The PDK used here is IHP SG13G2 with a modified .lib file: the timing, capacitance and power values were changed, while the .lef, .gds and wire RC files are unchanged. All results below are for the modified .lib, and differ from what the original PDK gives.

`src/rtl/cpu_pkg.sv`:
```
// Shared definitions for the 16-bit accumulator CPU: fetch FSM states,
// the instruction-length bit and the default reset address.
package cpu_pkg;

    typedef enum logic [1:0] {
        ST_BOOT,
        ST_FETCH_HI,
        ST_FETCH_LO,
        ST_VALID
    } fetch_state_t;

    // Opcode bit that marks a two-byte (one-operand) instruction; the decoder
    // sees this as inst[15].
    localparam int OPC_LONG_BIT = 7;

    localparam logic [15:0] RESET_PC_DEFAULT = 16'h0000;

endpackage

```
`src/rtl/inst_fetch.sv`:
```
// Instruction fetch unit: reads opcode/operand bytes over a byte-wide req/ack
// port and hands assembled 16-bit instructions to the core via valid/ready.
//
// state    | meaning
// ---------+------------------------------------------------------------
// BOOT     | one idle cycle after reset
// FETCH_HI | requesting opcode byte at pc
// FETCH_LO | requesting operand byte at pc+1
// VALID    | instruction presented, waiting for inst_ready
module inst_fetch
    import cpu_pkg::*;
#(
    parameter logic [15:0] RESET_PC = RESET_PC_DEFAULT
) (
    input  logic        clk,
    input  logic        rst_n,
    input  logic        pc_load,
    input  logic [15:0] pc_target,
    output logic        mem_req,
    output logic [15:0] mem_addr,
    input  logic        mem_ack,
    input  logic [7:0]  mem_rdata,
    output logic        inst_valid,
    input  logic        inst_ready,
    output logic [15:0] inst,
    output logic [15:0] inst_pc,
    output logic [15:0] inst_next_pc
);

    fetch_state_t state, state_nxt;

    logic [15:0] pc, pc_nxt;
    logic [15:0] pc_plus1;
    logic [15:0] inst_nxt, inst_pc_nxt, inst_next_pc_nxt;
    logic        redirect_pend, redirect_pend_nxt;
    logic [15:0] redirect_tgt, redirect_tgt_nxt;
    logic [15:0] restart_pc;

    assign pc_plus1 = pc + 16'd1;

    // A fresh pc_load on the acking cycle overrides an older latched target.
    assign restart_pc = pc_load ? pc_target : redirect_tgt;

    assign mem_req    = (state == ST_FETCH_HI) || (state == ST_FETCH_LO);
    assign mem_addr   = (state == ST_FETCH_LO) ? pc_plus1 : pc;
    assign inst_valid = (state == ST_VALID);

    always_ff @(posedge clk or negedge rst_n) begin
        if (!rst_n) begin
            state         <= ST_BOOT;
            pc            <= RESET_PC;
            inst          <= 16'h0000;
            inst_pc       <= RESET_PC;
            inst_next_pc  <= RESET_PC;
            redirect_pend <= 1'b0;
            redirect_tgt  <= RESET_PC;
        end else begin
            state         <= state_nxt;
            pc            <= pc_nxt;
            inst          <= inst_nxt;
            inst_pc       <= inst_pc_nxt;
            inst_next_pc  <= inst_next_pc_nxt;
            redirect_pend <= redirect_pend_nxt;
            redirect_tgt  <= redirect_tgt_nxt;
        end
    end

    always_comb begin
        state_nxt         = state;
        pc_nxt            = pc;
        inst_nxt          = inst;
        inst_pc_nxt       = inst_pc;
        inst_next_pc_nxt  = inst_next_pc;
        redirect_pend_nxt = redirect_pend;
        redirect_tgt_nxt  = redirect_tgt;

        case (state)
            ST_BOOT: begin
                state_nxt = ST_FETCH_HI;
                if (pc_load) begin
                    pc_nxt = pc_target;
                end
            end

            ST_FETCH_HI: begin
                if (mem_ack) begin
                    if (pc_load || redirect_pend) begin
                        pc_nxt            = restart_pc;
                        redirect_pend_nxt = 1'b0;
                        state_nxt         = ST_FETCH_HI;
                    end else begin
                        inst_nxt[15:8] = mem_rdata;
                        inst_pc_nxt    = pc;
                        if (mem_rdata[OPC_LONG_BIT]) begin
                            state_nxt = ST_FETCH_LO;
                        end else begin
                            inst_nxt[7:0]    = 8'h00;
                            inst_next_pc_nxt = pc_plus1;
                            state_nxt        = ST_VALID;
                        end
                    end
                end else if (pc_load) begin
                    redirect_pend_nxt = 1'b1;
                    redirect_tgt_nxt  = pc_target;
                end
            end

            ST_FETCH_LO: begin
                if (mem_ack) begin
                    if (pc_load || redirect_pend) begin
                        pc_nxt            = restart_pc;
                        redirect_pend_nxt = 1'b0;
                        state_nxt         = ST_FETCH_HI;
                    end else begin
                        inst_nxt[7:0]    = mem_rdata;
                        inst_next_pc_nxt = pc + 16'd2;
                        state_nxt        = ST_VALID;
                    end
                end else if (pc_load) begin
                    redirect_pend_nxt = 1'b1;
                    redirect_tgt_nxt  = pc_target;
                end
            end

            ST_VALID: begin
                if (pc_load) begin
                    pc_nxt    = pc_target;
                    state_nxt = ST_FETCH_HI;
                end else if (inst_ready) begin
                    pc_nxt    = inst_next_pc;
                    state_nxt = ST_FETCH_HI;
                end
            end

            default: begin
                state_nxt = ST_BOOT;
            end
        endcase
    end

endmodule

```
`config.mk`:
```
export PLATFORM = ihp-sg13g2
export DESIGN_NAME = inst_fetch
export DESIGN_NICKNAME = d
export VERILOG_FILES = /design/src/rtl/cpu_pkg.sv /design/src/rtl/inst_fetch.sv
export SDC_FILE = /design/constraint.sdc
export NUM_CORES = 1
export LEC_CHECK = 0
export BUFFER_PORTS_ARGS = -buffer_cell sg13g2_buf_2
export CELL_PAD_IN_SITES_DETAIL_PLACEMENT = 0
export CELL_PAD_IN_SITES_GLOBAL_PLACEMENT = 2
export CORE_MARGIN = 20
export CORE_UTILIZATION = 38
export DETAILED_ROUTE_END_ITERATION = 8
export LIB_FILES = /design/modified/sg13g2_stdcell_typ_1p20V_25C.lib
export PLACE_DENSITY = 0.91
export SKIP_CTS_REPAIR_TIMING = 1
export SLEW_MARGIN = 40
export SYNTH_ARGS = -nofsm -noshare
export SYNTH_HDL_FRONTEND = slang
export SYNTH_SLANG_ARGS = --single-unit
export TNS_END_PERCENT = 30
```
`constraint.sdc`:
```
create_clock -name clk -period 3.1 [get_ports clk]
set_input_delay 0.31 -clock clk [delete_from_list [all_inputs] [get_ports clk]]
set_output_delay 0.31 -clock clk [all_outputs]
set_load 0.05 [all_outputs]
```
`ihp-sg13g2_excerpts/config.mk`:
```
# Some lines of ihp-sg13g2/config.mk
# The design's config.mk overrides what is set with ?=.
export DONT_USE_CELLS += \
sg13g2_lgcp_1 \
sg13g2_sighold \
sg13g2_slgcp_1 \
sg13g2_dfrbp_2
export MIN_ROUTING_LAYER    ?= Metal2
export MAX_ROUTING_LAYER    ?= Metal5
```
`ihp-sg13g2_excerpts/tech.lef`:
```
# Some lines of ihp-sg13g2/lef/sg13g2_tech.lef
LAYER Metal2
  TYPE ROUTING ;
  DIRECTION VERTICAL ;
  PITCH 0.48 ;
  WIDTH 0.20 ;
END Metal2
LAYER Metal3
  TYPE ROUTING ;
  DIRECTION HORIZONTAL ;
  PITCH 0.42 ;
  WIDTH 0.20 ;
END Metal3
LAYER Metal4
  TYPE ROUTING ;
  DIRECTION VERTICAL ;
  PITCH 0.48 ;
  WIDTH 0.20 ;
END Metal4
LAYER Metal5
  TYPE ROUTING ;
  DIRECTION HORIZONTAL ;
  PITCH 0.42 ;
  WIDTH 0.20 ;
END Metal5
# Some lines of ihp-sg13g2/lef/sg13g2_stdcell.lef
SITE CoreSite
  CLASS CORE ;
  SIZE 0.48 BY 3.78 ;
END CoreSite
```
`ihp-sg13g2_excerpts/setRC.tcl`:
```
# Some lines of ihp-sg13g2/setRC.tcl
# Resistance in kohm and capacitance in pF, per um of wire. Final timing uses extracted values instead.
set_layer_rc -layer Metal2 -resistance 2.53519E-03 -capacitance 1.69121E-04
set_layer_rc -layer Metal3 -resistance 1.54329E-03 -capacitance 1.82832E-04
set_layer_rc -layer Metal4 -resistance 6.31424E-04 -capacitance 1.66454E-04
set_layer_rc -layer Metal5 -resistance 6.84051E-04 -capacitance 8.57431E-05
set_wire_rc -signal -resistance 2.07259E-03 -capacitance 1.73072E-04
set_wire_rc -clock -resistance 2.48603E-03 -capacitance 1.44812E-04
```
`ihp-sg13g2_excerpts/modified/cells.lib`:
```
/* modified .lib: these are not the original PDK's values */
/* Excerpt of the modified library that the flow read. It holds, for a selection of cell families,
   the type with the most instances after synthesis of run 1. Some cells of the worst setup path
   after synthesis of run 1 are included. Some of that path's arcs have their delay table, with only
   the index points near the path's slews and loads. The other tables are samples, cut to their
   first index points. Everything else is left out. */
/* /design/modified/sg13g2_stdcell_typ_1p20V_25C.lib (modified) */
library (sg13g2_stdcell_typ_1p20V_25C) {
  delay_model : table_lookup;
  capacitive_load_unit (1,pf);
  leakage_power_unit : "1pW";
  time_unit : "1ns";
  voltage_unit : "1V";
  input_threshold_pct_fall : 50;
  input_threshold_pct_rise : 50;
  nom_voltage : 1.2;
  output_threshold_pct_fall : 50;
  output_threshold_pct_rise : 50;
  slew_lower_threshold_pct_fall : 20;
  slew_lower_threshold_pct_rise : 20;
  slew_upper_threshold_pct_fall : 80;
  slew_upper_threshold_pct_rise : 80;
  power_lut_template (POWER_7x7ds1) {
    variable_1 : input_transition_time;
    variable_2 : total_output_net_capacitance;
  }
  lu_table_template (TIMING_DELAY_7x7ds1) {
    variable_1 : input_net_transition;
    variable_2 : total_output_net_capacitance;
  }
  power_lut_template (passive_POWER_7x1ds1) {
    variable_1 : input_transition_time;
  }
  cell (sg13g2_a22oi_1) {
    area : 10.8486;
    cell_leakage_power : 218.018;
    pin (Y) {
      direction : "output";
      function : "!((A1*A2)+(B1*B2))";
      timing () {
        related_pin : "A1";
        timing_sense : negative_unate;
        timing_type : combinational;
        cell_rise (TIMING_DELAY_7x7ds1) {
          index_1 ("0.0186, 0.0966, 0.174");
          index_2 ("0.001, 0.0234");
          values ( \
            "0.109232, 0.374811", \
            "0.165697, 0.442089", \
            "0.199274, 0.49809" \
          );
        }
      }
    }
    pin (A1) {
      direction : "input";
      capacitance : 0.00319672;
      rise_capacitance : 0.00317299;
      fall_capacitance : 0.00322045;
    }
    pin (A2) {
      direction : "input";
      capacitance : 0.00318856;
      rise_capacitance : 0.00324147;
      fall_capacitance : 0.00313566;
    }
    pin (B1) {
      direction : "input";
      capacitance : 0.00312901;
      rise_capacitance : 0.0032703;
      fall_capacitance : 0.00298772;
    }
    pin (B2) {
      direction : "input";
      capacitance : 0.00310585;
      rise_capacitance : 0.00317115;
      fall_capacitance : 0.00304056;
    }
  }
  cell (sg13g2_and2_1) {
    area : 9.072;
    cell_leakage_power : 188.526;
    pin (X) {
      direction : "output";
      function : "(A*B)";
    }
    pin (A) {
      direction : "input";
      capacitance : 0.00264426;
      rise_capacitance : 0.00264614;
      fall_capacitance : 0.00264237;
    }
    pin (B) {
      direction : "input";
      capacitance : 0.00263756;
      rise_capacitance : 0.00269308;
      fall_capacitance : 0.00258205;
    }
  }
  cell (sg13g2_and2_2) {
    area : 10.8864;
    pin (X) {
      direction : "output";
      function : "(A*B)";
      timing () {
        related_pin : "A";
        timing_sense : positive_unate;
        timing_type : combinational;
        cell_rise (TIMING_DELAY_7x7ds1) {
          index_1 ("0.0186, 0.0966, 0.174");
          index_2 ("0.001, 0.0468, 0.078");
          values ( \
            "0.0960344, 0.187091, 0.238582", \
            "0.138577, 0.230619, 0.282108", \
            "0.169026, 0.263296, 0.314914" \
          );
        }
      }
    }
    pin (A) {
      direction : "input";
      capacitance : 0.00264019;
      rise_capacitance : 0.00264435;
      fall_capacitance : 0.00263602;
    }
    pin (B) {
      direction : "input";
      capacitance : 0.00265535;
      rise_capacitance : 0.00271587;
      fall_capacitance : 0.00259483;
    }
  }
  cell (sg13g2_buf_2) {
    area : 9.072;
    cell_leakage_power : 223.3;
    pin (X) {
      direction : "output";
      function : "A";
    }
    pin (A) {
      direction : "input";
      capacitance : 0.00379793;
      rise_capacitance : 0.00386135;
      fall_capacitance : 0.0037345;
    }
  }
  cell (sg13g2_buf_4) {
    area : 14.5152;
    pin (X) {
      direction : "output";
      function : "A";
      timing () {
        related_pin : "A";
        timing_sense : positive_unate;
        timing_type : combinational;
        cell_fall (TIMING_DELAY_7x7ds1) {
          index_1 ("0.0966, 0.174, 0.3294, 0.6408");
          index_2 ("0.001, 0.0936");
          values ( \
            "0.19969, 0.33011", \
            "0.24905, 0.383642", \
            "0.319288, 0.463568", \
            "0.412098, 0.575046" \
          );
        }
      }
    }
    pin (A) {
      direction : "input";
      capacitance : 0.00536812;
      rise_capacitance : 0.00559584;
      fall_capacitance : 0.00514041;
    }
  }
  cell (sg13g2_buf_8) {
    area : 23.5872;
    pin (X) {
      direction : "output";
      function : "A";
      timing () {
        related_pin : "A";
        timing_sense : positive_unate;
        timing_type : combinational;
        cell_rise (TIMING_DELAY_7x7ds1) {
          index_1 ("0.0186, 0.0966, 0.174");
          index_2 ("0.001, 0.1872");
          values ( \
            "0.111741, 0.257422", \
            "0.187357, 0.33539", \
            "0.236552, 0.388512" \
          );
        }
      }
    }
    pin (A) {
      direction : "input";
      capacitance : 0.0124204;
      rise_capacitance : 0.0126278;
      fall_capacitance : 0.0122129;
    }
  }
  cell (sg13g2_dfrbpq_1) {
    area : 48.9888;
    cell_leakage_power : 541.147;
    pin (Q) {
      direction : "output";
      function : "IQ";
      timing () {
        related_pin : "CLK";
        timing_sense : non_unate;
        timing_type : rising_edge;
        cell_rise (TIMING_DELAY_7x7ds1) {
          index_1 ("0.0186, 0.0966");
          index_2 ("0.001, 0.0234");
          values ( \
            "0.284488, 0.403232", \
            "0.352867, 0.472658" \
          );
        }
      }
    }
    pin (CLK) {
      direction : "input";
      capacitance : 0.00307434;
      rise_capacitance : 0.00329598;
      fall_capacitance : 0.00281577;
      internal_power () {
        rise_power (passive_POWER_7x1ds1) {
          index_1 ("0.0186, 0.0966");
          values ( \
            "0.0114887, 0.0110869" \
          );
        }
      }
    }
    pin (D) {
      direction : "input";
      capacitance : 0.00157578;
      rise_capacitance : 0.00156458;
      fall_capacitance : 0.00158699;
    }
    pin (RESET_B) {
      direction : "input";
      capacitance : 0.00564619;
      rise_capacitance : 0.00565721;
      fall_capacitance : 0.005637;
    }
    ff (IQ,IQN) {
      clear : "RESET_B'";
      clocked_on : "CLK";
      next_state : "D";
    }
  }
  cell (sg13g2_inv_1) {
    area : 5.4432;
    cell_leakage_power : 48.5125;
    pin (Y) {
      direction : "output";
      function : "!(A)";
      timing () {
        related_pin : "A";
        timing_sense : negative_unate;
        timing_type : combinational;
        cell_rise (TIMING_DELAY_7x7ds1) {
          index_1 ("0.0186, 0.0966, 0.174");
          index_2 ("0.001, 0.0234");
          values ( \
            "0.0401012, 0.165549", \
            "0.0776751, 0.248389", \
            "0.0964456, 0.314009" \
          );
        }
      }
    }
    pin (A) {
      direction : "input";
      capacitance : 0.00329757;
      rise_capacitance : 0.00335708;
      fall_capacitance : 0.00323807;
    }
  }
  cell (sg13g2_mux2_1) {
    area : 18.144;
    cell_leakage_power : 376.899;
    pin (X) {
      direction : "output";
      function : "(!S*A0)+(S*A1)";
      timing () {
        related_pin : "A0";
        timing_sense : positive_unate;
        timing_type : combinational;
        cell_rise (TIMING_DELAY_7x7ds1) {
          index_1 ("0.0186, 0.0966, 0.174");
          index_2 ("0.001, 0.0234, 0.039");
          values ( \
            "0.119754, 0.2268, 0.294086", \
            "0.173586, 0.281136, 0.348568", \
            "0.210218, 0.319122, 0.386771" \
          );
        }
      }
      internal_power () {
        related_pin : "S";
        rise_power (POWER_7x7ds1) {
          index_1 ("0.0186, 0.0966, 0.174");
          index_2 ("0.001, 0.0234, 0.039");
          values ( \
            "0.00998445, 0.0104031, 0.0104334", \
            "0.00988397, 0.0102814, 0.0103456", \
            "0.00984965, 0.0101692, 0.010237" \
          );
        }
      }
    }
    pin (A0) {
      direction : "input";
      capacitance : 0.00364252;
      rise_capacitance : 0.00369814;
      fall_capacitance : 0.00358688;
    }
    pin (A1) {
      direction : "input";
      capacitance : 0.00377884;
      rise_capacitance : 0.00383424;
      fall_capacitance : 0.00372344;
    }
    pin (S) {
      direction : "input";
      capacitance : 0.00661591;
      rise_capacitance : 0.00667653;
      fall_capacitance : 0.00655528;
    }
  }
  cell (sg13g2_nand2_1) {
    area : 7.2576;
    cell_leakage_power : 95.8698;
    pin (Y) {
      direction : "output";
      function : "!(A*B)";
      internal_power () {
        related_pin : "B";
        rise_power (POWER_7x7ds1) {
          index_1 ("0.0186, 0.0966, 0.174");
          index_2 ("0.001, 0.0234");
          values ( \
            "0.00201406, 0.00216639", \
            "0.00185655, 0.00202584", \
            "0.00197667, 0.00196217" \
          );
        }
      }
    }
    pin (A) {
      direction : "input";
      capacitance : 0.00427118;
      rise_capacitance : 0.00433291;
      fall_capacitance : 0.00420945;
    }
    pin (B) {
      direction : "input";
      capacitance : 0.00440762;
      rise_capacitance : 0.00458212;
      fall_capacitance : 0.0042331;
    }
  }
  cell (sg13g2_nand4_1) {
    area : 10.8864;
    pin (Y) {
      direction : "output";
      function : "!(A*B*C*D)";
      timing () {
        related_pin : "D";
        timing_sense : negative_unate;
        timing_type : combinational;
        cell_fall (TIMING_DELAY_7x7ds1) {
          index_1 ("0.0186, 0.0966");
          index_2 ("0.001, 0.0234, 0.039");
          values ( \
            "0.100377, 0.315677, 0.463961", \
            "0.131641, 0.350882, 0.499603" \
          );
        }
      }
    }
    pin (A) {
      direction : "input";
      capacitance : 0.00424912;
      rise_capacitance : 0.00429566;
      fall_capacitance : 0.00420258;
    }
    pin (B) {
      direction : "input";
      capacitance : 0.0044553;
      rise_capacitance : 0.00459833;
      fall_capacitance : 0.00431226;
    }
    pin (C) {
      direction : "input";
      capacitance : 0.00448302;
      rise_capacitance : 0.00464486;
      fall_capacitance : 0.00432119;
    }
    pin (D) {
      direction : "input";
      capacitance : 0.00443902;
      rise_capacitance : 0.00461948;
      fall_capacitance : 0.00425858;
    }
  }
  cell (sg13g2_nor2_1) {
    area : 7.2576;
    cell_leakage_power : 88.7281;
    pin (Y) {
      direction : "output";
      function : "!(A+B)";
    }
    pin (A) {
      direction : "input";
      capacitance : 0.00413532;
      rise_capacitance : 0.00409656;
      fall_capacitance : 0.00417408;
    }
    pin (B) {
      direction : "input";
      capacitance : 0.00396992;
      rise_capacitance : 0.00407017;
      fall_capacitance : 0.00386966;
    }
  }
  cell (sg13g2_nor4_1) {
    area : 10.8864;
    pin (Y) {
      direction : "output";
      function : "!(A+B+C+D)";
      timing () {
        related_pin : "B";
        timing_sense : negative_unate;
        timing_type : combinational;
        cell_rise (TIMING_DELAY_7x7ds1) {
          index_1 ("0.0186, 0.0966, 0.174, 0.3294");
          index_2 ("0.001, 0.0234");
          values ( \
            "0.180886, 0.61584", \
            "0.221737, 0.658694", \
            "0.249056, 0.692931", \
            "0.287591, 0.758287" \
          );
        }
      }
    }
    pin (A) {
      direction : "input";
      capacitance : 0.00406198;
      rise_capacitance : 0.00401526;
      fall_capacitance : 0.00410868;
    }
    pin (B) {
      direction : "input";
      capacitance : 0.00408408;
      rise_capacitance : 0.00407166;
      fall_capacitance : 0.00409648;
    }
    pin (C) {
      direction : "input";
      capacitance : 0.00404237;
      rise_capacitance : 0.00406119;
      fall_capacitance : 0.00402353;
    }
    pin (D) {
      direction : "input";
      capacitance : 0.00385232;
      rise_capacitance : 0.00397727;
      fall_capacitance : 0.00372739;
    }
  }
  cell (sg13g2_o21ai_1) {
    area : 9.072;
    cell_leakage_power : 167.165;
    pin (Y) {
      direction : "output";
      function : "!((A1+A2)*B1)";
      timing () {
        related_pin : "A1";
        timing_sense : negative_unate;
        timing_type : combinational;
        cell_rise (TIMING_DELAY_7x7ds1) {
          index_1 ("0.0186, 0.0966, 0.174");
          index_2 ("0.001, 0.0234");
          values ( \
            "0.0715204, 0.239281", \
            "0.102023, 0.273954", \
            "0.121856, 0.303629" \
          );
        }
      }
    }
    pin (A1) {
      direction : "input";
      capacitance : 0.00475389;
      rise_capacitance : 0.00488449;
      fall_capacitance : 0.00462328;
    }
    pin (A2) {
      direction : "input";
      capacitance : 0.00471025;
      rise_capacitance : 0.00497383;
      fall_capacitance : 0.00444666;
    }
    pin (B1) {
      direction : "input";
      capacitance : 0.00452558;
      rise_capacitance : 0.00465246;
      fall_capacitance : 0.00439869;
    }
  }
  cell (sg13g2_or2_1) {
    area : 9.072;
    cell_leakage_power : 126.385;
    pin (X) {
      direction : "output";
      function : "(A+B)";
      timing () {
        related_pin : "A";
        timing_sense : positive_unate;
        timing_type : combinational;
        cell_rise (TIMING_DELAY_7x7ds1) {
          index_1 ("0.0186, 0.0966, 0.174");
          index_2 ("0.001, 0.0234");
          values ( \
            "0.112733, 0.244682", \
            "0.187061, 0.320056", \
            "0.234994, 0.369728" \
          );
        }
      }
    }
    pin (A) {
      direction : "input";
      capacitance : 0.00281437;
      rise_capacitance : 0.0028036;
      fall_capacitance : 0.00282514;
    }
    pin (B) {
      direction : "input";
      capacitance : 0.00261872;
      rise_capacitance : 0.00267781;
      fall_capacitance : 0.00255961;
    }
  }
  cell (sg13g2_xnor2_1) {
    area : 14.5152;
    cell_leakage_power : 223.982;
    pin (Y) {
      direction : "output";
      function : "!(A^B)";
    }
    pin (A) {
      direction : "input";
      capacitance : 0.0084889;
      rise_capacitance : 0.00853902;
      fall_capacitance : 0.00843879;
    }
    pin (B) {
      direction : "input";
      capacitance : 0.00768335;
      rise_capacitance : 0.00771551;
      fall_capacitance : 0.00765119;
    }
  }
  cell (sg13g2_xor2_1) {
    area : 14.5152;
    pin (X) {
      direction : "output";
      function : "(A^B)";
      timing () {
        related_pin : "B";
        timing_sense : non_unate;
        timing_type : combinational;
        cell_rise (TIMING_DELAY_7x7ds1) {
          index_1 ("0.174, 0.3294, 0.6408");
          index_2 ("0.0234, 0.039, 0.0648");
          values ( \
            "0.353965, 0.487922, 0.70598", \
            "0.424018, 0.56673, 0.789733", \
            "0.534608, 0.700987, 0.945522" \
          );
        }
      }
    }
    pin (A) {
      direction : "input";
      capacitance : 0.00867536;
      rise_capacitance : 0.00877861;
      fall_capacitance : 0.00857209;
    }
    pin (B) {
      direction : "input";
      capacitance : 0.00775477;
      rise_capacitance : 0.00787732;
      fall_capacitance : 0.00763222;
    }
  }
}
```
(results with the modified .lib)
# --- The excerpt's cells in the synthesized netlist of run 1 ---
synth_cell_usage:
  columns: ["cell_type", "n", "total_area_um2"]
  rows:
  - ["dfrbpq_1", 83, 4066.1]
  - ["mux2_1", 72, 1306.4]
  - ["nand2_1", 54, 391.9]
  - ["o21ai_1", 36, 326.6]
  - ["xnor2_1", 20, 290.3]
  - ["a22oi_1", 18, 195.3]
  - ["buf_2", 12, 108.9]
  - ["buf_8", 11, 259.5]
  - ["xor2_1", 9, 130.6]
  - ["nor2_1", 8, 58.1]
  - ["buf_4", 7, 101.6]
  - ["inv_1", 5, 27.2]
  - ["nand4_1", 3, 32.7]
  - ["and2_1", 3, 27.2]
  - ["or2_1", 2, 18.1]
  - ["and2_2", 1, 10.9]
  - ["nor4_1", 1, 10.9]
  - ["other types (17)", 49, 564.3]
  - ["total", 394, 7926.4]

# --- Cell delays on the worst setup path before layout of run 1 ---
# No wires, ideal clock.
synth_path_start:
  kind: "register to output"
  launch_clk_at_ns: 0.0000
synth_arcs:
  columns: ["cell_type", "pins", "edge_in_out", "input_transition_ns", "load_cap_pF", "cell_delay_ns"]
  rows:
  - ["dfrbpq_1", "CLK -> Q", "rise -> rise", 0.0000, 0.0126, 0.3297]
  - ["buf_8", "A -> X", "rise -> rise", 0.1124, 0.0359, 0.2253]
  - ["and2_2", "A -> X", "rise -> rise", 0.0705, 0.0126, 0.1476]
  - ["buf_8", "A -> X", "rise -> rise", 0.0571, 0.0277, 0.1701]
  - ["nand4_1", "D -> Y", "rise -> fall", 0.0579, 0.0080, 0.1838]
  - ["buf_4", "A -> X", "fall -> fall", 0.1908, 0.0670, 0.3534]
  - ["nor4_1", "B -> Y", "fall -> rise", 0.1372, 0.0079, 0.3713]
  - ["xor2_1", "B -> X", "rise -> rise", 0.3648, 0.0500, 0.6781]
synth_capture:
  arrival_time_ns: 2.4594
  required_time_ns: 2.7900
  path_slack_ns: 0.3306

(results with the modified .lib)
==> reports/results.txt, run 1 <==
P_int - 0.00359 W
CP Capture Type - output pin
share of layout cells above drive strength 1 - 24.8%
Root Driver - buf_8
fin crit period - 3.30 ns
CTS Buf Count - 17
CTS Sinks - 83
post-route setup slack - -0.198 ns
CTS tree - done
syn nets - 423
CP startpoint kind - flip-flop
DRT Pass-1 Iters - 4
Synth area leaders - dfrbpq_1 (51%), mux2_1 (16%), nand2_1 (4.9%)
pins over their fanout limit - 1
DR DRC count - 0
Rel. slew slack - 75.4%
Synthesis Warnings - 1
Metal4 Wirelength - 311 um
Final Hold Vio Count - 0
wl on Metal2 - 9.03 mm
DRT antenna net count - 0
post-synth cell types - 34
period utilization - 106%
share of the synthesized area in the top cell type - 51.3%
Least-Margin Pin Slew - 0.618 ns
Die H - 184 um
Synth area leader - dfrbpq_1
unrepaired setup endpoints after global routing - yes
Net Sw Power - 0.00165 W
MaxCap Viol Count - 0
Fill cells - 1158
Finished Cell Area - 10200 sq um
GR Util All Layers - 6.98%
DP HPWL - 13.2 mm
drt initial violations - 175
max-slew violations - 0
Pwr Density - 514 nW/um^2
P&R area growth vs syn - 28.8%
IO Count - 95
nets - 595
synthesized cell area - 7930 sq um
Max IR drop VDD - 5.06 mV
Via Count - 3493
first-pass GRT wire length - 26.0 mm
worst endpoint data arrival time - 2.99 ns
deepest level of the CTS H-tree - 4
# port buffers - 94
GP Congestion - 0.533
initial antenna violation count - 0
Total Routed Length - 17.7 mm
Final Skew - 0.0166 ns
Top FF cell, synth - dfrbpq_1
Yosys reg bits - 83
Core ar. - 20100 sq um
violated checks - fanout limit, setup timing
largest net degree at the start of global routing - 17
die area - 34000 sq um
WL Metal3 - 8.35 mm
Cell Area, Placed - 8760 sq um
starting density of the core - 39.4%
ant diodes - 0
row cnt - 37
final hold slack - 0.173 ns
number of global-route vias before repair - 3602
Clock Power Share - 26.5%
Peak Freq - 0.303 GHz
Crit Path Category - flip-flop to output pin
HP Class - input port to asynchronous set/reset pin
Worst-Skew Late Latency - 0.80 ns
Synth top cells by count - dfrbpq_1 (83), mux2_1 (72), nand2_1 (54), o21ai_1 (36), xnor2_1 (20)
Clock Tree Buf Depth - 2
Combinational Power Share - 31.4%
via/cell ratio - 6.05
Final setup viols - 11
outcome - finished with violations
most common cell in the synthesized netlist - dfrbpq_1
Syn Inst Count - 394
tap cells - 0
syn_area_per_cell - 20.1 sq um
Sequential Power Share - 42.2%
CP Data Required Time - 2.79 ns
Avg WL per Cell - 30.7 um
Switching Fraction - 31.5%
die width - 184 um
grt total ovfl - 0
Max FO, Critical Path - 6
sequential fraction of the synthesis area - 51.3%
Worst-path clk slew - 0.09 ns
Setup WS pre-CTS - 0.294 ns
Leak - 597 nW
-- power by group through the flow --
stage               registers, W  logic [W]  clock network [W]
floorplan                0.00259   0.000820                  0
global placement         0.00224    0.00157                  0
detailed placement       0.00225    0.00158                  0
CTS                      0.00221    0.00159            0.00140
global route             0.00224    0.00174            0.00146
finish                   0.00221    0.00164            0.00139
-- worst max-delay path, cell delays in order (launching register included) --
cell and delay (ns):
dfrbpq_2 0.39, nor2b_2 0.34, nand2_2 0.31, nor3_2 0.40, nand2_1 0.18, xnor2_1 0.25, buf_8 0.31
-- layout by cell type, fill, tap and decap left out, types with 4 or more instances in the layout --
cell type	instances
xor2_1	9
buf_1	67
buf_2	92
buf_16	16
nor4_2	4
dfrbpq_1	81
buf_4	6
nand2_1	53
nor2b_1	4
dlygate4sd3_1	26
nor2_2	5
buf_8	10
nand3_1	18
xnor2_1	20
a21oi_1	4
a22oi_1	18
inv_1	5
nor2_1	6
o21ai_1	36
mux2_1	72
-- layer usage --
layer	part of all wire, %	vias to the layer above	GRT usage (%)
Metal2	51	1646	16.5
Metal3	47	57	11.9
Metal1	-	1790	-
Metal4	1.8	0	0
Metal5	0	-	0
-- through the flow --
stage                     TNS, ns  instances  power [W]  utilization [%]
final                       -1.23        577    0.00525             50.7
after global routing        -3.50        577    0.00544             50.7
after CTS                   -5.38        544    0.00520             47.7
after detailed placement        0        514    0.00383             43.5
after global placement          0        513    0.00381             43.4
after floorplan                 0        394    0.00341                -
-- registers in the layout, summed over array words and instances (netlist names) --
signal         count
redirect_pend      1
inst_pc           16
inst              16
inst_next_pc      16
state              2
redirect_tgt      16
pc                16
-- final cells by class --
class	instances	area, sq um	area share (%)
repair buffers	187	1950	19.1
multi-input cells	272	3320	32.5
inverters	5	27.2	0.267
flip-flops and latches	83	4070	39.9
clock buffers	30	844	8.26
-- cells by family after synthesis --
family                    count (synthesis)  share of synthesized area, %
DFF                                      83                          51.3
xor gates and xnor gates                 29                          5.31
and+or+nand+nor                         110                          12.2
AOI/OAI and AO/OA                        61                          7.57
buffers and inverters                    39                          7.12
muxes                                    72                          16.5
-- path summary, 6_finish.rpt --
check                      slack, ns            startpoint                            to  depth (start not counted)
max in group asynchronous       1.58                 rst_n  redirect_tgt[14]$_DFFE_PN0P_                          4
max                            -0.20  state[1]$_DFFE_PN0P_                  mem_addr[13]                          6
max reg2reg                     0.20  state[1]$_DFFE_PN0P_            pc[13]$_DFFE_PN0P_                          7
min reg2reg                     0.54   inst[2]$_DFFE_PN0P_           inst[2]$_DFFE_PN0P_                          2
min                             0.17                 rst_n   inst_next_pc[9]$_DFFE_PN0P_                          1
min in group clk                0.26            inst_ready          state[1]$_DFFE_PN0P_                          5
Note: power is estimated with default switching activity, not from simulation.
==> run 2, diff against run 1 <==
PLACE_DENSITY = not set   (was 0.91)
PLACE_DENSITY_LB_ADDON = 0.1   (was not set)
(results with the modified .lib)
==> reports/results.txt, run 2 (synthesized netlist as in run 1, its figures left out) <==
Max IR drop VDD - 6.75 mV (+33%)
min-delay src - inst_ready
CP startpoint kind - flip-flop
Root Driver - buf_8
Largest stage delay, worst path - 0.38 ns (-0.02 ns)
Worst-Skew Late Latency - 0.79 ns (about the same)
Setup WS pre-CTS - 0.252 ns (-0.0421 ns)
DRT Pass-1 Iters - 4 (unchanged)
Rel. slew slack - 74.5% (-0.85 points)
row cnt - 37 (unchanged)
global-route Metal3 utilization - 12.2% (+0.36 points)
Least-Margin Pin Slew - 0.639 ns (+0.0214 ns)
MaxCap Viol Count - 0 (unchanged)
Clock Power Share - 26.3% (-0.2 points)
WP depth - 7 (+1)
number of global-route vias before repair - 3608 (+0.17%)
largest net degree at the start of global routing - 17 (unchanged)
final hold slack - 0.319 ns (+0.146 ns)
P_int - 0.00361 W (+0.63%)
die area - 34000 sq um (unchanged)
outcome - finished with violations
Metal4 GRT Util - 0% (unchanged)
R2R setup slack - 0.21 ns (about the same)
Net Sw Power - 0.00163 W (-1.2%)
Core ar. - 20100 sq um (unchanged)
GR Util All Layers - 6.92% (-0.061 points)
commonest non-fill, non-tap cell in the layout - buf_2
CTS tree - done
share of layout cells above drive strength 1 - 25.7% (+0.90 points)
HP Class - input port to flip-flop
deepest level of the CTS H-tree - 4 (unchanged)
Total Routed Length - 17.2 mm (-2.5%)
starting density of the core - 39.4% (unchanged)
GR Layer Usage Metal2 - 15.8% (-0.75 points)
via/cell ratio - 5.74 (-5.2%)
DP HPWL - 13.3 mm (+0.78%)
Final Hold Vio Count - 0 (unchanged)
Inst Count DP - 514 (unchanged)
CTS Sinks - 83 (unchanged)
Final setup viols - 10 (-1)
Worst Hold End - state[1]$_DFFE_PN0P_
r2r worst-path depth - 6 (-1)
gr busiest metal - Metal2
Slowest-stage cell, CP - dfrbpq_1
WP buf/inv - 2 (+1)
fin crit period - 3.38 ns (+0.0803 ns)
CP Cell Sequence - and2_2 > nand4_1 > buf_8 > nor3_2 > nand2_1 > xnor2_1 > buf_8
P&R area growth vs syn - 29.8%
worst endpoint data arrival time - 3.07 ns (+0.08 ns)
Leak - 595 nW (-0.30%)
# port buffers - 94 (unchanged)
DR DRC count - 0 (unchanged)
unrepaired setup endpoints after global routing - yes
ant diodes - 0 (unchanged)
IO Count - 95 (unchanged)
Worst-path clk slew - 0.08 ns (about the same)
Die H - 184 um (unchanged)
Crit Path Category - flip-flop to output pin
tap cells - 0 (unchanged)
Top cell by count, worst path - buf_8
post-route setup slack - -0.278 ns (-0.0803 ns)
Final Non-Filler Cells - 584 (+1.2%)
Combinational Power Share - 31.7% (+0.3 points)
Sequential Power Share - 42.0% (-0.2 points)
Final Skew - 0.00545 ns (-0.0112 ns)
die width - 184 um (unchanged)
first-pass GRT wire length - 26.0 mm (+0.25%)
drt initial violations - 116 (-34%)
worst hold stages - 5
max-slew violations - 0 (unchanged)
Clock Tree Buf Depth - 2 (unchanged)
initial antenna violation count - 0 (unchanged)
kind of cell adding the most delay to the critical path - simple AND/OR/NAND/NOR gates
GP Congestion - 0.505 (-5.3%)
Via Count - 3353 (-4.0%)
most frequent cells in the layout - buf_2 (98), dfrbpq_1 (79), mux2_1 (72)
Max FO, Critical Path - 7 (+1)
nets - 602 (+1.2%)
Avg WL per Cell - 29.5 um (-3.7%)
Peak Freq - 0.296 GHz (-2.4%)
pins over their fanout limit - 1 (unchanged)
CTS Buf Count - 17 (unchanged)
Switching Fraction - 31.1% (-0.39 points)
period utilization - 109% (+2.6 points)
violated checks - fanout limit, setup timing
reg2reg end - pc[13]$_DFFE_PN0P_
CP Data Required Time - 2.79 ns (about the same)
grt total ovfl - 0 (unchanged)
DRT antenna net count - 0 (unchanged)
Pwr Density - 510 nW/um^2 (-0.72%)
CP Capture Type - output pin
Reg2Reg Launch Point - state[1]$_DFFE_PN0P_
==> run 2: layout make-up <==
class                           count  area, sq um
Clock buffer                       30          844
Timing Repair Buffer              194         2030
Multi-Input combinational cell    272         3310
Fill cell                        1154         9850
Inverter                            5         27.2
Sequential cell                    83         4070
==> run 2: worst min-delay path, delay by kind of cell <==
| kind | cells | cell delay, ns |
|---|---|---|
| and+or+nand+nor | 2 | 0.30 |
| AOI/OAI and AO/OA | 2 | 0.30 |
| buffers and inverters | 1 | 0.12 |
==> run 2: power groups by stage <==
stage	Clock (W)	Combinational (W)	Sequential [W]
floorplan	0	0.000820	0.00259
global placement	0	0.00158	0.00224
detailed placement	0	0.00158	0.00225
CTS	0.00140	0.00159	0.00221
global route	0.00144	0.00178	0.00225
finish	0.00138	0.00167	0.00220
==> run 2: metal layers <==
| layer | wire (um) | share of wire [%] |
|---|---|---|
| Metal2 | 8810 | 51 |
| Metal3 | 8350 | 48 |
| Metal4 | 86 | 0.50 |
| Metal5 | 0 | 0 |
==> run 2: how the worst max path moves through the flow <==
stage,startpoint,end
detailed placement,state[1]$_DFFE_PN0P_,inst_next_pc[12]$_DFFE_PN0P_
CTS,state[1]$_DFFE_PN0P_,mem_addr[5]
global placement,pc[2]$_DFFE_PN0P_,mem_addr[14]
global route,pc[4]$_DFFE_PN0P_,mem_addr[13]
finish,pc[1]$_DFFE_PN0P_,mem_addr[13]
floorplan,pc[1]$_DFFE_PN0P_,mem_addr[15]
==> run 2: stage by stage <==
| stage | area (sq um) | TNS (ns) | total power [W] | util [%] |
|---|---|---|---|---|
| finish | 10300 | -1.64 | 0.00525 | 51.1 |
| global placement | 8730 | 0 | 0.00382 | 43.3 |
| CTS | 9570 | -7.22 | 0.00519 | 47.5 |
| detailed placement | 8730 | 0 | 0.00382 | 43.3 |
| global route | 10300 | -3.55 | 0.00546 | 51.1 |
| floorplan | 7930 | 0 | 0.00341 | - |
==> run 3, diff against run 2 <==
BUFFER_PORTS_ARGS = -buffer_cell sg13g2_buf_4   (was -buffer_cell sg13g2_buf_2)
(results with the modified .lib)
==> reports/results.txt, run 3 (synthesized netlist as in run 1, its figures left out) <==
outcome - finished with violations
violated checks - hold timing, fanout limit, setup timing
ant diodes - 0 (unchanged)
DRT Pass-1 Iters - 4 (unchanged)
CTS Buf Count - 17 (unchanged)
Final setup viols - 12 (+2)
Pwr Density - 503 nW/um^2 (-1.5%)
row cnt - 37 (unchanged)
Max FO, Critical Path - 7 (unchanged)
GP Congestion - 0.513 (+1.5%)
GR Util All Layers - 6.97% (+0.049 points)
Rel. slew slack - 77.8% (+3.3 points)
Max IR drop VDD - 11.3 mV (+68%)
number of global-route vias before repair - 3554 (-1.5%)
pins over their fanout limit - 1 (unchanged)
P&R area growth vs syn - 34.9%
die area - 34000 sq um (unchanged)
Core ar. - 20100 sq um (unchanged)
P_int - 0.00373 W (+3.1%)
Root Driver - buf_8
nets - 595 (-1.2%)
Slowest-stage cell, CP - buf_8
Inst Count DP - 518 (+0.78%)
Via Count - 3395 (+1.3%)
DRT antenna net count - 0 (unchanged)
CP Data Required Time - 2.79 ns (about the same)
DP HPWL - 13.4 mm (+0.76%)
Crit Path Category - flip-flop to output pin
Worst-Skew Late Latency - 0.79 ns (about the same)
Least-Margin Pin Slew - 0.556 ns (-0.0836 ns)
worst endpoint data arrival time - 3.16 ns (+0.09 ns)
Final Skew - 0.00694 ns (+0.00149 ns)
Final Non-Filler Cells - 577 (-1.2%)
period utilization - 112% (+3.0 points)
Fill cells - 1113 (-3.6%)
DR DRC count - 0 (unchanged)
unrepaired setup endpoints after global routing - yes
first-pass GRT wire length - 26.1 mm (+0.11%)
Combinational Power Share - 33.2% (+1.5 points)
Total Routed Length - 17.4 mm (+0.95%)
Top cell by count, worst path - buf_8
Leak - 592 nW (-0.56%)
Clock Power Share - 25.5% (-0.8 points)
initial antenna violation count - 0 (unchanged)
Sequential Power Share - 41.2% (-0.8 points)
most frequent cells in the layout - buf_4 (92), dfrbpq_1 (81), mux2_1 (72)
max-slew violations - 0 (unchanged)
Net Sw Power - 0.00164 W (+0.66%)
largest net degree at the start of global routing - 17 (unchanged)
deepest level of the CTS H-tree - 4 (unchanged)
Avg WL per Cell - 30.2 um (+2.2%)
final hold slack - -0.00883 ns (-0.327 ns)
IO Count - 95 (unchanged)
Clock Tree Buf Depth - 2 (unchanged)
# port buffers - 94 (unchanged)
CP Capture Type - output pin
grt total ovfl - 0 (unchanged)
HP Class - input port to flip-flop
starting density of the core - 39.4% (unchanged)
Peak Freq - 0.288 GHz (-2.7%)
Largest stage delay, worst path - 0.39 ns (about the same)
via/cell ratio - 5.88 (+2.5%)
Final Hold Vio Count - 1 (+1)
Finished Cell Area - 10700 sq um (+3.9%)
Die H - 184 um (unchanged)
die width - 184 um (unchanged)
Fin Setup TNS - -2.81 ns (-1.17 ns)
CP Cell Sequence - and3_1 > nand4_1 > buf_8 > nor2_2 > nand3_1 > xnor2_1 > buf_8
MaxCap Viol Count - 0 (unchanged)
CTS tree - done
commonest non-fill, non-tap cell in the layout - buf_4
Cell Area, Placed - 9290 sq um (+6.4%)
share of layout cells above drive strength 1 - 25.6% (-0.035 points)
drt initial violations - 116 (unchanged)
tap cells - 0 (unchanged)
Worst-path clk slew - 0.08 ns (about the same)
post-route setup slack - -0.371 ns (-0.0931 ns)
Pwr Total - 0.00537 W (+2.4%)
CP startpoint kind - flip-flop
Switching Fraction - 30.6% (-0.52 points)
fin crit period - 3.47 ns (+0.0931 ns)
CTS Sinks - 83 (unchanged)
==> run 3: changes by cell type in the layout (fill, tap and decap cells not counted), moves of 2 or more <==
cell / delta
dfrbpq_2: -2
buf_2: -87
buf_1: -5
buf_4: +87
dfrbpq_1: +2
==> run 3: layout make-up <==
type	count	area (sq um)	share of cell area [%]
flip-flops and latches	83	4070	38.1
repair buffers	187	2430	22.7
clock buffers	30	844	7.89
inverters	5	27.2	0.255
multi-input cells	272	3320	31.1
==> run 3: worst paths after layout <==
check	from	to	slack (ns)	cells after the start
min in group asynchronous	rst_n	inst_next_pc[8]$_DFFE_PN0P_	0.81	2
max in group asynchronous	rst_n	inst_pc[2]$_DFFE_PN0P_	1.20	4
max reg2reg	state[0]$_DFFE_PN0P_	redirect_tgt[0]$_DFFE_PN0P_	0.21	5
max	pc[3]$_DFFE_PN0P_	mem_addr[10]	-0.37	7
min reg2reg	inst[1]$_DFFE_PN0P_	inst[1]$_DFFE_PN0P_	0.55	2
min	pc_load	redirect_pend$_DFFE_PN0P_	-0.009	3
==> run 3: power groups by stage <==
stage               logic, W  registers [W]  clock network [W]
finish               0.00178        0.00222            0.00137
global route         0.00190        0.00225            0.00143
CTS                  0.00176        0.00222            0.00139
detailed placement   0.00175        0.00225                  0
global placement     0.00175        0.00225                  0
floorplan           0.000820        0.00259                  0
==> run 3: layer usage <==
layer   vias to the layer above  track usage [%]  wire (um)
Metal1                     1789                -          -
Metal4                        0                0        115
Metal3                       30             12.2       8400
Metal2                     1576             16.1       8890
Metal5                        -                0          0
==> run 3: per-stage QoR <==
step | worst slack, ns | hold slack, ns | util [%]
after floorplan | 0.331 | 0.456 | -
after global placement | 0.289 | 0.499 | 46.1
after detailed placement | 0.275 | 0.508 | 46.1
after CTS | -0.550 | -0.232 | 50.3
after global routing | -0.578 | 0.0349 | 53.1
final | -0.371 | -0.00883 | 53.1
==> run 3: worst max-delay path, delay by kind of cell, from the launching register on <==
family | cells | cell delay, ns
xor gates and xnor gates | 1 | 0.27
buffers and inverters | 2 | 0.71
DFF | 1 | 0.38
and+or+nand+nor | 4 | 1.01
